==> config.mk <==
export PLATFORM = asap7
export DESIGN_NAME = line_raster_flat
export DESIGN_NICKNAME = d
export VERILOG_FILES = /design/src/rtl/line_pkg.sv /design/src/rtl/line_raster_if.sv /design/src/rtl/line_step.sv /design/src/rtl/line_raster.sv /design/src/flat_wrapper.sv
export SDC_FILE = /design/constraint.sdc
export NUM_CORES = 1
export LEC_CHECK = 0
export ABC_CLOCK_PERIOD_IN_PS = 730
export BUFFER_PORTS_ARGS = -buffer_cell BUFx3_ASAP7_75t_R
export CORE_ASPECT_RATIO = 0.8
export CORE_MARGIN = 3
export CORE_UTILIZATION = 56
export CORNER = TC
export CTS_CLUSTER_DIAMETER = 30
export DETAILED_ROUTE_END_ITERATION = 16
export PLACE_DENSITY = 0.86
export REMOVE_ABC_BUFFERS = 1
export SLEW_MARGIN = 20
export SYNTH_ARGS = -nofsm -noshare
export SYNTH_HDL_FRONTEND = slang
export SYNTH_HIERARCHICAL = 1
export SYNTH_MINIMUM_KEEP_SIZE = 0
export SYNTH_SLANG_ARGS = --single-unit
==> constraint.sdc <==
# times in ps, capacitances in fF
create_clock -name clk -period 730 [get_ports clk]
set_input_delay 73 -clock clk [delete_from_list [all_inputs] [get_ports clk]]
set_output_delay 73 -clock clk [all_outputs]
set_load 0.5 [all_outputs]
==> src/rtl/line_pkg.sv <==
// line_pkg: shared state encoding, default coordinate widths and arithmetic width helper.
package line_pkg;
  localparam int XW_DEF = 11;
  localparam int YW_DEF = 10;
  typedef enum logic {IDLE, RUN} state_t;
  function automatic int arith_w(input int xw, input int yw);
    return (xw > yw ? xw : yw) + 2;
  endfunction
endpackage

==> src/rtl/line_raster_if.sv <==
// line_raster_if: line request plus pixel stream handshake bundle.
interface line_raster_if import line_pkg::*; #(parameter int XW = XW_DEF, parameter int YW = YW_DEF);
  logic start;
  logic [XW-1:0] x0, x1;
  logic [YW-1:0] y0, y1;
  logic busy, px_valid, px_ready, px_last, done;
  logic [XW-1:0] px_x;
  logic [YW-1:0] px_y;
  modport master (output start, x0, x1, y0, y1, px_ready,
                  input busy, px_valid, px_x, px_y, px_last, done);
  modport slave (input start, x0, x1, y0, y1, px_ready,
                 output busy, px_valid, px_x, px_y, px_last, done);
endinterface

==> src/rtl/line_step.sv <==
// line_step: one combinational Bresenham step; both tests use the pre-update doubled error.
module line_step #(parameter int XW = 11, parameter int YW = 10, parameter int W = 13) (
  input  logic [XW-1:0]        x,
  input  logic [YW-1:0]        y,
  input  logic signed [W-1:0]  err,
  input  logic signed [W-1:0]  dx,
  input  logic signed [W-1:0]  dy,
  input  logic signed [1:0]    sx,
  input  logic signed [1:0]    sy,
  output logic [XW-1:0]        nx,
  output logic [YW-1:0]        ny,
  output logic signed [W-1:0]  nerr
);
  logic signed [W-1:0] e2;
  logic stx, sty;
  always_comb begin
    e2 = err <<< 1;
    stx = e2 > dy;
    sty = e2 < dx;
    nerr = err + (stx ? dy : '0) + (sty ? dx : '0);
    nx = stx ? x + XW'(sx) : x;
    ny = sty ? y + YW'(sy) : y;
  end
endmodule

==> src/rtl/line_raster.sv <==
// line_raster: Bresenham line generator streaming one pixel per accepted handshake.
module line_raster import line_pkg::*; #(parameter int XW = XW_DEF, parameter int YW = YW_DEF) (
  input logic clk,
  input logic reset,
  line_raster_if.slave bus
);
  localparam int W = arith_w(XW, YW);
  state_t state, state_n;
  logic [XW-1:0] x, ex, nx, adx;
  logic [YW-1:0] y, ey, ny, ady;
  logic signed [W-1:0] err, dx, dy, nerr, dx0, dy0;
  logic signed [1:0] sx, sy;
  logic last, hs, accept, done_r;
  assign last = state == RUN && x == ex && y == ey;
  assign hs = state == RUN && bus.px_ready;
  assign accept = state == IDLE && bus.start;
  assign adx = bus.x1 >= bus.x0 ? bus.x1 - bus.x0 : bus.x0 - bus.x1;
  assign ady = bus.y1 >= bus.y0 ? bus.y1 - bus.y0 : bus.y0 - bus.y1;
  assign dx0 = W'(adx);
  assign dy0 = -(W'(ady));
  always_ff @(posedge clk or posedge reset)
    if (reset) state <= IDLE;
    else state <= state_n;
  always_comb state_n = accept ? RUN : (hs && last) ? IDLE : state;
  always_comb begin
    bus.busy = state == RUN;
    bus.px_valid = state == RUN;
    bus.px_last = last;
    bus.px_x = x;
    bus.px_y = y;
    bus.done = done_r;
  end
  line_step #(.XW(XW), .YW(YW), .W(W)) u_step (
    .x(x), .y(y), .err(err), .dx(dx), .dy(dy), .sx(sx), .sy(sy),
    .nx(nx), .ny(ny), .nerr(nerr)
  );
  always_ff @(posedge clk or posedge reset)
    if (reset) begin
      x <= '0;
      y <= '0;
      ex <= '0;
      ey <= '0;
      err <= '0;
      dx <= '0;
      dy <= '0;
      sx <= '0;
      sy <= '0;
      done_r <= 1'b0;
    end else begin
      done_r <= hs && last;
      if (accept) begin
        x <= bus.x0;
        y <= bus.y0;
        ex <= bus.x1;
        ey <= bus.y1;
        dx <= dx0;
        dy <= dy0;
        err <= dx0 + dy0;
        sx <= bus.x1 >= bus.x0 ? 2'sb01 : 2'sb11;
        sy <= bus.y1 >= bus.y0 ? 2'sb01 : 2'sb11;
      end else if (hs && !last) begin
        x <= nx;
        y <= ny;
        err <= nerr;
      end
    end
endmodule

==> src/flat_wrapper.sv <==
// flat-port wrapper written by rule: the top's interface ports become plain ports
module line_raster_flat import line_pkg::*;
#(parameter int XW = XW_DEF, parameter int YW = YW_DEF)
  (clk, reset, bus_start, bus_x0, bus_x1, bus_y0, bus_y1, bus_px_ready, bus_busy, bus_px_valid, bus_px_x, bus_px_y, bus_px_last, bus_done);
  line_raster_if #(.XW(XW), .YW(YW)) bus_i ();
  input logic clk;
  input logic reset;
  input wire logic [$bits(bus_i.start)-1:0] bus_start;
  input wire logic [$bits(bus_i.x0)-1:0] bus_x0;
  input wire logic [$bits(bus_i.x1)-1:0] bus_x1;
  input wire logic [$bits(bus_i.y0)-1:0] bus_y0;
  input wire logic [$bits(bus_i.y1)-1:0] bus_y1;
  input wire logic [$bits(bus_i.px_ready)-1:0] bus_px_ready;
  output wire logic [$bits(bus_i.busy)-1:0] bus_busy;
  output wire logic [$bits(bus_i.px_valid)-1:0] bus_px_valid;
  output wire logic [$bits(bus_i.px_x)-1:0] bus_px_x;
  output wire logic [$bits(bus_i.px_y)-1:0] bus_px_y;
  output wire logic [$bits(bus_i.px_last)-1:0] bus_px_last;
  output wire logic [$bits(bus_i.done)-1:0] bus_done;
  assign bus_i.start = bus_start;
  assign bus_i.x0 = bus_x0;
  assign bus_i.x1 = bus_x1;
  assign bus_i.y0 = bus_y0;
  assign bus_i.y1 = bus_y1;
  assign bus_i.px_ready = bus_px_ready;
  assign bus_busy = bus_i.busy;
  assign bus_px_valid = bus_i.px_valid;
  assign bus_px_x = bus_i.px_x;
  assign bus_px_y = bus_i.px_y;
  assign bus_px_last = bus_i.px_last;
  assign bus_done = bus_i.done;
  line_raster #(.XW(XW), .YW(YW)) u_core (.clk(clk), .reset(reset), .bus(bus_i));
endmodule
==> results of run 1 <==
layout by cell type (no fill, tap or decap), types with 4 or more instances in the layout:
master and count:
TIEHIx1 81, AO221x1 13, OR2x2 23, AO21x1 59, OA211x2 29, AOI21x1 41, AND3x1 25, OA21x2 71
OA31x2 4, INVx1 155, AND4x1 16, BUFx3 115, INVx2 5, OR3x1 20, TIELOx1 6, MAJx2 43
NAND3x1 4, OAI21x1 13, BUFx4 9, XNOR2x2 70, NAND2x1 111, XNOR2x1 4, AND5x1 6, OR4x1 14
AO31x2 7, DFFASRHQNx1 81, OR5x1 6, XOR2x2 51, NOR2x1 19, OAI22x1 24, FAx1 19, AND2x2 61
AO22x1 19
timing repair:
item                                    4_1_cts  5_1_grt
resized for setup                             0        6
endpoints found under the setup margin        2        2
pin swaps                                     3       22
hold endpoints to repair                      0        0
setup buffers                                 2       10
power breakdown:
group          internal [mW]  leakage (nW)  switching, mW
clock network         0.0319          1.97         0.0503
logic                  0.457           101          0.393
registers              0.145          14.5         0.0204
routing by layer:
metal	GRT usage	vias up	part of all wire	wire (um)
M1	-	3897	-	-
M4	0.0323	68	0.16	484
M2	0.175	5684	0.35	1050
M6	0	0	0	0
M5	0.0201	0	0.038	113
M3	0.140	811	0.45	1340
M7	0	-	0	0
worst paths after layout:
path                                           start                     endpoint  slack, ps
setup / recovery           u_core/err[0]$_DFFE_PP0P_   u_core/err[11]$_DFFE_PP0P_          3
hold / removal                             bus_start  u_core/bus.busy$_DFFE_PP0P_         24
setup reg to reg           u_core/err[0]$_DFFE_PP0P_   u_core/err[11]$_DFFE_PP0P_          3
hold reg to reg             u_core/sx[0]$_DFFE_PP0P_     u_core/sx[0]$_DFFE_PP0P_         57
max in group asynchronous                      reset     u_core/ey[2]$_DFFE_PP0P_        523
min in group asynchronous                      reset    u_core/err[7]$_DFFE_PP0P_         56
sequential cells by signal, indices dropped and copies added (netlist names):
signal,count
u_core/bus.done,1
u_core/bus.px_y,10
u_core/bus.px_x,11
u_core/dy,11
u_core/sx,2
u_core/dx,11
u_core/err,12
u_core/ex,11
u_core/sy,1
u_core/bus.busy,1
u_core/ey,10
through the flow:
stage	total power, mW	TNS, ps	cells
after global routing	1.14	-36.0	1362
after floorplan	0.842	-140	1128
final	1.10	0	1362
after detailed placement	0.987	-4.72	1334
after global placement	0.977	0	1332
after CTS	1.07	0	1352
area by class of cell:
cell class,instances,area [um^2]
flip-flops and latches,81,30.7
tie cells,87,3.81
inverters,161,7.14
repair buffers,118,10.5
multi-input cells,799,94.3
fillers,1180,83.0
clock inverters,5,0.481
clock buffers,11,1.17
well taps,100,2.92
critical path, delay by kind of cell, from the launching register on:
family	cells	cell delay [ps]
and+or+nand+nor	6	176
buffers and inverters	3	45
AOI/OAI and AO/OA	3	95
DFF	1	68
adders and majority gates	11	336
==> results.sh, run 1 <==
export IMPL_powerDensity_nw_per_um2=7260
export IMPL_holdWs_ps=24.0
export IMPL_syn_area_um2=135
export IMPL_finish_instance_area_um2=151
export IMPL_die_area_um2=466
export IMPL_avgSynthCellArea_um2=0.125
export IMPL_diodes=0
export IMPL_worstHoldPathCells=3
export IMPL_htreeDepth=3
export IMPL_clk_pin_slew_worst_paths_ps=27
export IMPL_status="finished clean"
export IMPL_cts_tree="done"
export IMPL_place_congestion=0.578
export IMPL_clk_path_buf_depth=2
export IMPL_first_iter_violations=260
export IMPL_cp_arrival_ps=788
export IMPL_placeableCoreArea_um2=234
export IMPL_cts_hold_buf=0
export IMPL_cp_end_kind="flop"
export IMPL_timing_final_ws_setup_ps=2.57
export IMPL_dpl_cell_area_um2=148
export IMPL_hp_class="in2reg"
export IMPL_reg2reg_depth=23
export IMPL_numPortBuffers=70
export IMPL_grt_pass1_vias=9157
export IMPL_worstPathRequired_ps=791
export IMPL_syn_inst=1082
export IMPL_worst_slew_pin_slew_ps=246
export IMPL_wl_per_cell_um=2.20
export IMPL_grt_ovfl_total=0
export IMPL_yosysWarnings=34
export IMPL_slowest_delay_ps=68
export IMPL_num_nets_final=1322
export IMPL_slowest_stage="DFFASRHQNx1"
export IMPL_hpwl_um=2450
export IMPL_finClkSkew_ps=5.24
export IMPL_path_class="reg2reg"
export IMPL_track_usage=0.0754
export IMPL_period_needed_ps=727
export IMPL_die_h_um=19.9
export IMPL_areaGrowthSynthToFinish_pct=11.5
export IMPL_critPathMaxFanout=4
export IMPL_slew_viol_final=0
export IMPL_die_x_um=23.4
export IMPL_first_pass_iters=4
export IMPL_fmax_ghz=1.37
export IMPL_drive_gt1_frac=0.409
export IMPL_clock_latency_ps=67
export IMPL_clock_sinks=81
export IMPL_rsz0062_at_grt="true"
export IMPL_numCtsBuffers=9
export IMPL_wl_um=3000
export IMPL_initial_utilization=0.579
export IMPL_irDropWorstVdd_uv=3000
export IMPL_drc_errors=0
export IMPL_grt_max_degree=49
export IMPL_antenna_left=0
export IMPL_p_leak_nw=117
export IMPL_hold_viol=0
export IMPL_viasPerCell=7.68
export IMPL_cts_root_buf="BUFx4"
export IMPL_place_ws_ps=-4.72
export IMPL_ios=71
export IMPL_fin_util=0.645
export IMPL_crit_path_frequent_cell="MAJx2"
export IMPL_cp_cell_sequence="INVx2, INVx3, MAJx2, MAJx2, MAJx2, OA21x2, OA221x2, OR3x2, NAND2x2, FAx1, AND2x2, FAx1, INVx1, MAJx2, MAJx2, MAJx2, MAJx2, MAJx2, MAJx2, AND4x1, OR4x1, AND2x2, OA33x2"
export IMPL_timing_slew_headroom=0.232
export IMPL_rows=50
export IMPL_vias=10500
export IMPL_timing_final_setup_violations=0
export IMPL_grt_pass1_wl_um=4630
export IMPL_finalCritPeriodShare=0.996
export IMPL_cap_violations=0
export IMPL_startpoint_type="flop"
No activity file was read; power rests on OpenSTA's default activity.
==> inputs of run 2 (changes only) <==
Settings changed: CORE_UTILIZATION 56 to 57, CTS_BUF_LIST set to BUFx2_ASAP7_75t_R BUFx4_ASAP7_75t_R BUFx8_ASAP7_75t_R, CTS_CLUSTER_SIZE set to 24, PLACE_DENSITY 0.86 to 0.88.
==> results.sh, run 2 (synthesis results as in run 1) <==
export IMPL_die_area_um2=460
export IMPL_p_leak_nw=117
export IMPL_mostFrequentLayoutCells="INVx1 (154), BUFx3 (116), NAND2x1 (112), DFFASRHQNx1 (81), TIEHIx1 (81)"
export IMPL_drive_gt1_frac=0.408
export IMPL_grt_pass1_wl_um=4660
export IMPL_cp_end_kind="flop"
export IMPL_initial_utilization=0.584
export IMPL_num_nets_final=1321
export IMPL_cap_violations=0
export IMPL_grt_ovfl_total=0
export IMPL_track_usage=0.0769
export IMPL_cts_tree="done"
export IMPL_path_class="reg2reg"
export IMPL_htreeDepth=3
export IMPL_drc_errors=0
export IMPL_diodes=0
export IMPL_timing_slew_headroom=0.289
export IMPL_startpoint_type="flop"
export IMPL_die_h_um=19.8
export IMPL_irDropWorstVdd_uv=2750
export IMPL_grt_max_degree=49
export IMPL_nFillCells=1159
export IMPL_first_iter_violations=285
export IMPL_clock_latency_ps=68
export IMPL_critPathMaxFanout=5
export IMPL_timing_final_setup_violations=0
export IMPL_numCtsBuffers=9
export IMPL_areaGrowthSynthToFinish_pct=11.4
export IMPL_ios=71
export IMPL_dr_wl_m4_um=461
export IMPL_viasPerCell=7.62
export IMPL_numPortBuffers=70
export IMPL_wl_per_cell_um=2.18
export IMPL_largest_reg_flops=12
export IMPL_grt_pass1_vias=9310
export IMPL_wl_um=2960
export IMPL_status="finished clean"
export IMPL_die_x_um=23.2
export IMPL_hpwl_um=2410
export IMPL_slew_viol_final=0
export IMPL_clk_path_buf_depth=2
export IMPL_first_pass_iters=4
export IMPL_placeableCoreArea_um2=232
export IMPL_vias=10400
export IMPL_cp_arrival_ps=788
export IMPL_rsz0062_at_grt="true"
export IMPL_dpl_cell_area_um2=148
export IMPL_mostFrequentLayoutCell="INVx1"
export IMPL_finalSetupTns_ps=0
export IMPL_finish_instance_area_um2=151
export IMPL_clock_sinks=81
export IMPL_hp_class="in2reg"
export IMPL_finClkSkew_ps=5.71
export IMPL_period_needed_ps=727
export IMPL_worst_slew_pin_slew_ps=228
export IMPL_powerDensity_nw_per_um2=7220
export IMPL_rows=50
export IMPL_clk_pin_slew_worst_paths_ps=29
export IMPL_top_register="u_core/err"
export IMPL_total_power_mw=1.09
export IMPL_finalCritPeriodShare=0.995
export IMPL_holdWs_ps=24.1
export IMPL_place_congestion=0.573
export IMPL_cts_root_buf="BUFx4"
export IMPL_wl_m3_um=1390
export IMPL_fmax_ghz=1.38
export IMPL_worstPathRequired_ps=791
export IMPL_hold_viol=0
export IMPL_antenna_left=0
export IMPL_m2_length_um=1010
run 2: cell type report:
type                       instances  area [um^2]  share of cell area
clock inverter                     5        0.467             0.00309
inverter                         161         7.16              0.0475
sequential                        81         30.7               0.204
multi-input combinational        799         94.3               0.625
tap                              100         2.92              0.0193
clock buffer                      11         1.27             0.00841
timing repair buffer             117         10.3              0.0680
tie                               87         3.81              0.0252
run 2: worst max-delay path, stage by stage, from the launching register on:
cell and delay (ps):
DFFASRHQNx1 67, INVx2 17, INVx3 8, MAJx2 26, MAJx2 28, MAJx2 27, OA21x2 24, OA221x2 36
OR3x2 46, NAND2x2 20, FAx1 53, AND2x2 34, FAx1 23, INVx1 18, MAJx2 29, MAJx2 30
MAJx2 29, MAJx2 29, MAJx2 29, MAJx2 33, AND4x1 20, OR4x1 35, AND2x2 21, OA33x2 36
run 2: path summary, 6_finish.rpt:
check	start	endpoint	slack, ps	depth (start not counted)
max reg2reg	u_core/err[0]$_DFFE_PP0P_	u_core/err[11]$_DFFE_PP0P_	3	23
min	bus_x0[2]	u_core/bus.px_x[2]$_DFFE_PP0P_	24	3
max	u_core/err[0]$_DFFE_PP0P_	u_core/err[11]$_DFFE_PP0P_	3	23
min in group asynchronous	reset	u_core/err[11]$_DFFE_PP0P_	35	2
max in group asynchronous	reset	u_core/ey[1]$_DFFE_PP0P_	550	3
min reg2reg	u_core/sx[0]$_DFFE_PP0P_	u_core/sx[0]$_DFFE_PP0P_	57	1
run 2: what timing repair did:
action / 4_1_cts / 5_1_grt
setup buffers: 3 / 11
hold buffers: 0 / 0
hold endpoints to repair: 0 / 0
resized for setup: 0 / 5
pin swaps: 3 / 10
endpoints found under the setup margin: 3 / 3
run 2: power breakdown:
group | total, mW | internal (mW) | switching, mW | leakage, nW
clock | 0.0856 | 0.0351 | 0.0506 | 2.11
sequential | 0.165 | 0.144 | 0.0207 | 14.5
combinational | 0.838 | 0.452 | 0.385 | 101
run 2: per-layer routing:
| metal | part of all wire | global-route usage | vias to the layer above |
|---|---|---|---|
| M7 | 0 | 0 | - |
| M5 | 0.032 | 0.0163 | 0 |
| M3 | 0.47 | 0.149 | 731 |
| M2 | 0.34 | 0.177 | 5686 |
| M4 | 0.16 | 0.0319 | 62 |
| M1 | - | - | 3896 |
| M6 | 0 | 0 | 0 |
run 2: metrics by stage:
step / cells / utilization / setup WS [ps]
final: 1361 / 0.651 / 3.30
after global routing: 1361 / 0.651 / -17.8
after CTS: 1350 / 0.646 / 0.214
after detailed placement: 1331 / 0.637 / -22.6
after global placement: 1331 / 0.637 / -9.55
after floorplan: 1128 / - / -65.5
==> inputs of run 3 (changes only) <==
Settings changed: MAX_ROUTING_LAYER set to M5.
==> results.sh, run 3 (synthesis results as in run 1) <==
export IMPL_wl_um=2920
export IMPL_drc_errors=0
export IMPL_grt_pass1_vias=9235
export IMPL_placeableCoreArea_um2=232
export IMPL_mostFrequentLayoutCells="INVx1 (154), BUFx3 (112), NAND2x1 (112), DFFASRHQNx1 (81), TIEHIx1 (81)"
export IMPL_p_seq_frac=0.151
export IMPL_numPlacedInstances=1331
export IMPL_grt_ovfl_total=0
export IMPL_clk_pin_slew_worst_paths_ps=30
export IMPL_finClkSkew_ps=5.74
export IMPL_slew_viol_final=0
export IMPL_vias=10300
export IMPL_cts_tree="done"
export IMPL_total_power_mw=1.09
export IMPL_dr_wl_m4_um=462
export IMPL_startpoint_type="flop"
export IMPL_first_iter_violations=274
export IMPL_drive_gt1_frac=0.406
export IMPL_rows=50
export IMPL_finish_instance_area_um2=151
export IMPL_hpwl_um=2380
export IMPL_clk_path_buf_depth=2
export IMPL_period_needed_ps=729
export IMPL_crit_start="u_core/err[0]$_DFFE_PP0P_"
export IMPL_r2r_start="u_core/err[0]$_DFFE_PP0P_"
export IMPL_irDropWorstVdd_uv=2720
export IMPL_combPwrFrac=0.771
export IMPL_num_nets_final=1318
export IMPL_layoutNonFillerInstCount=1358
export IMPL_timing_final_setup_violations=0
export IMPL_wl_per_cell_um=2.15
export IMPL_ios=71
export IMPL_power_frac_clock=0.078
export IMPL_largest_reg_flops=12
export IMPL_timing_slew_headroom=0.260
export IMPL_clock_sinks=81
export IMPL_grt_max_degree=49
export IMPL_cap_violations=0
export IMPL_antenna_left=0
export IMPL_cts_hold_buf=0
export IMPL_nFillCells=1169
export IMPL_multi_input_area_um2=94.3
export IMPL_htreeDepth=3
export IMPL_numCtsBuffers=9
export IMPL_critPathMaxFanout=5
export IMPL_grt_pass1_wl_um=4600
export IMPL_fmax_ghz=1.37
export IMPL_cp_end_kind="flop"
export IMPL_powerDensity_nw_per_um2=7240
export IMPL_diodes=0
export IMPL_worstPathRequired_ps=790
export IMPL_switching_share=0.419
export IMPL_hp_class="in2reg"
export IMPL_p_leak_nw=117
export IMPL_status="finished clean"
export IMPL_mostFrequentLayoutCell="INVx1"
export IMPL_rsz0062_at_grt="true"
export IMPL_hold_start="bus_x0[2]"
export IMPL_place_congestion=0.631
export IMPL_die_h_um=19.8
export IMPL_die_x_um=23.2
export IMPL_p_int_mw=0.635
export IMPL_power_switching_mw=0.457
export IMPL_cts_root_buf="BUFx4"
export IMPL_cp_arrival_ps=790
export IMPL_dpl_cell_area_um2=148
export IMPL_viasPerCell=7.60
export IMPL_worst_slew_pin_slew_ps=237
export IMPL_areaGrowthSynthToFinish_pct=11.3
export IMPL_path_class="reg2reg"
export IMPL_m2_length_um=1000
export IMPL_numPortBuffers=70
export IMPL_finalCritPeriodShare=0.999
export IMPL_holdWs_ps=24.1
export IMPL_hold_viol=0
export IMPL_track_usage=0.0988
export IMPL_wl_m3_um=1360
export IMPL_clock_latency_ps=68
export IMPL_first_pass_iters=4
export IMPL_die_area_um2=460
export IMPL_initial_utilization=0.584
export IMPL_top_register="u_core/err"
export IMPL_highest_layer="M5"
export IMPL_regArea_um2=30.7
export IMPL_finalSetupTns_ps=0
==> run 3: cell types whose count changed in the layout (fill, tap and decap cells not counted) <==
cell          before  now
INVx2              6    7
BUFx6f             0    1
BUFx3            116  112
CKINVDCx5p33       0    1
INVx3              2    1
INVx6              1    0
==> run 3: cell type report <==
class	count	share of cell area
multi-input cells	799	0.625
flip-flops and latches	81	0.204
repair buffers	114	0.0667
inverters	161	0.0475
tie cells	87	0.0252
well taps	100	0.0193
clock buffers	11	0.00841
clock inverters	5	0.00435
==> run 3: repair_timing <==
item | CTS | global route
endpoints found under the setup margin | 3 | 2
resized for setup | 0 | 5
pin swaps | 6 | 5
setup buffers | 7 | 4
==> run 3: worst max-delay path, stage by stage (launching register included) <==
cell and delay, ps:
DFFASRHQNx1 67, INVx2 17, INVx3 8, MAJx2 26, MAJx2 28, MAJx2 27
OA21x2 24, OA221x2 36, OR3x2 46, NAND2x1 22, FAx1 54, AND2x2 32
FAx1 21, INVx1 18, MAJx2 29, MAJx2 30, MAJx2 29, MAJx2 31
MAJx2 29, MAJx2 33, AND4x1 21, OR4x1 35, AND2x2 21, OA33x2 36
==> run 3: per-layer routing <==
layer | vias to the layer above | track usage
M1 | 3886 | -
M2 | 5641 | 0.177
M3 | 727 | 0.145
M4 | 65 | 0.0292
M5 | 0 | 0.0186
M6 | 0 | -
M7 | - | -
==> run 3: final timing paths <==
| kind | endpoint | slack [ps] | depth (start not counted) |
|---|---|---|---|
| setup / recovery | u_core/err[11]$_DFFE_PP0P_ | 0.8 | 23 |
| hold / removal | u_core/bus.px_x[2]$_DFFE_PP0P_ | 24 | 3 |
| setup reg to reg | u_core/err[11]$_DFFE_PP0P_ | 0.8 | 23 |
| hold reg to reg | u_core/sx[0]$_DFFE_PP0P_ | 57 | 1 |
| max in group asynchronous | u_core/ey[0]$_DFFE_PP0P_ | 550 | 3 |
| min in group asynchronous | u_core/err[11]$_DFFE_PP0P_ | 36 | 2 |
==> run 3: power groups by stage <==
stage / combinational (mW) / clock [mW] / sequential (mW)
2_1_floorplan: 0.677 / 0 / 0.165
3_3_place_gp: 0.795 / 0 / 0.168
3_5_place_dp: 0.804 / 0 / 0.168
4_1_cts: 0.831 / 0.0845 / 0.165
5_1_grt: 0.880 / 0.0888 / 0.166
6_report: 0.842 / 0.0848 / 0.165
==> run 3: metrics by stage <==
stage,setup WS (ps),utilization
6_report,0.808,0.651
5_1_grt,-17.0,0.651
4_1_cts,0.435,0.649
3_5_place_dp,-25.2,0.637
3_3_place_gp,-9.64,0.637
2_1_floorplan,-65.5,-
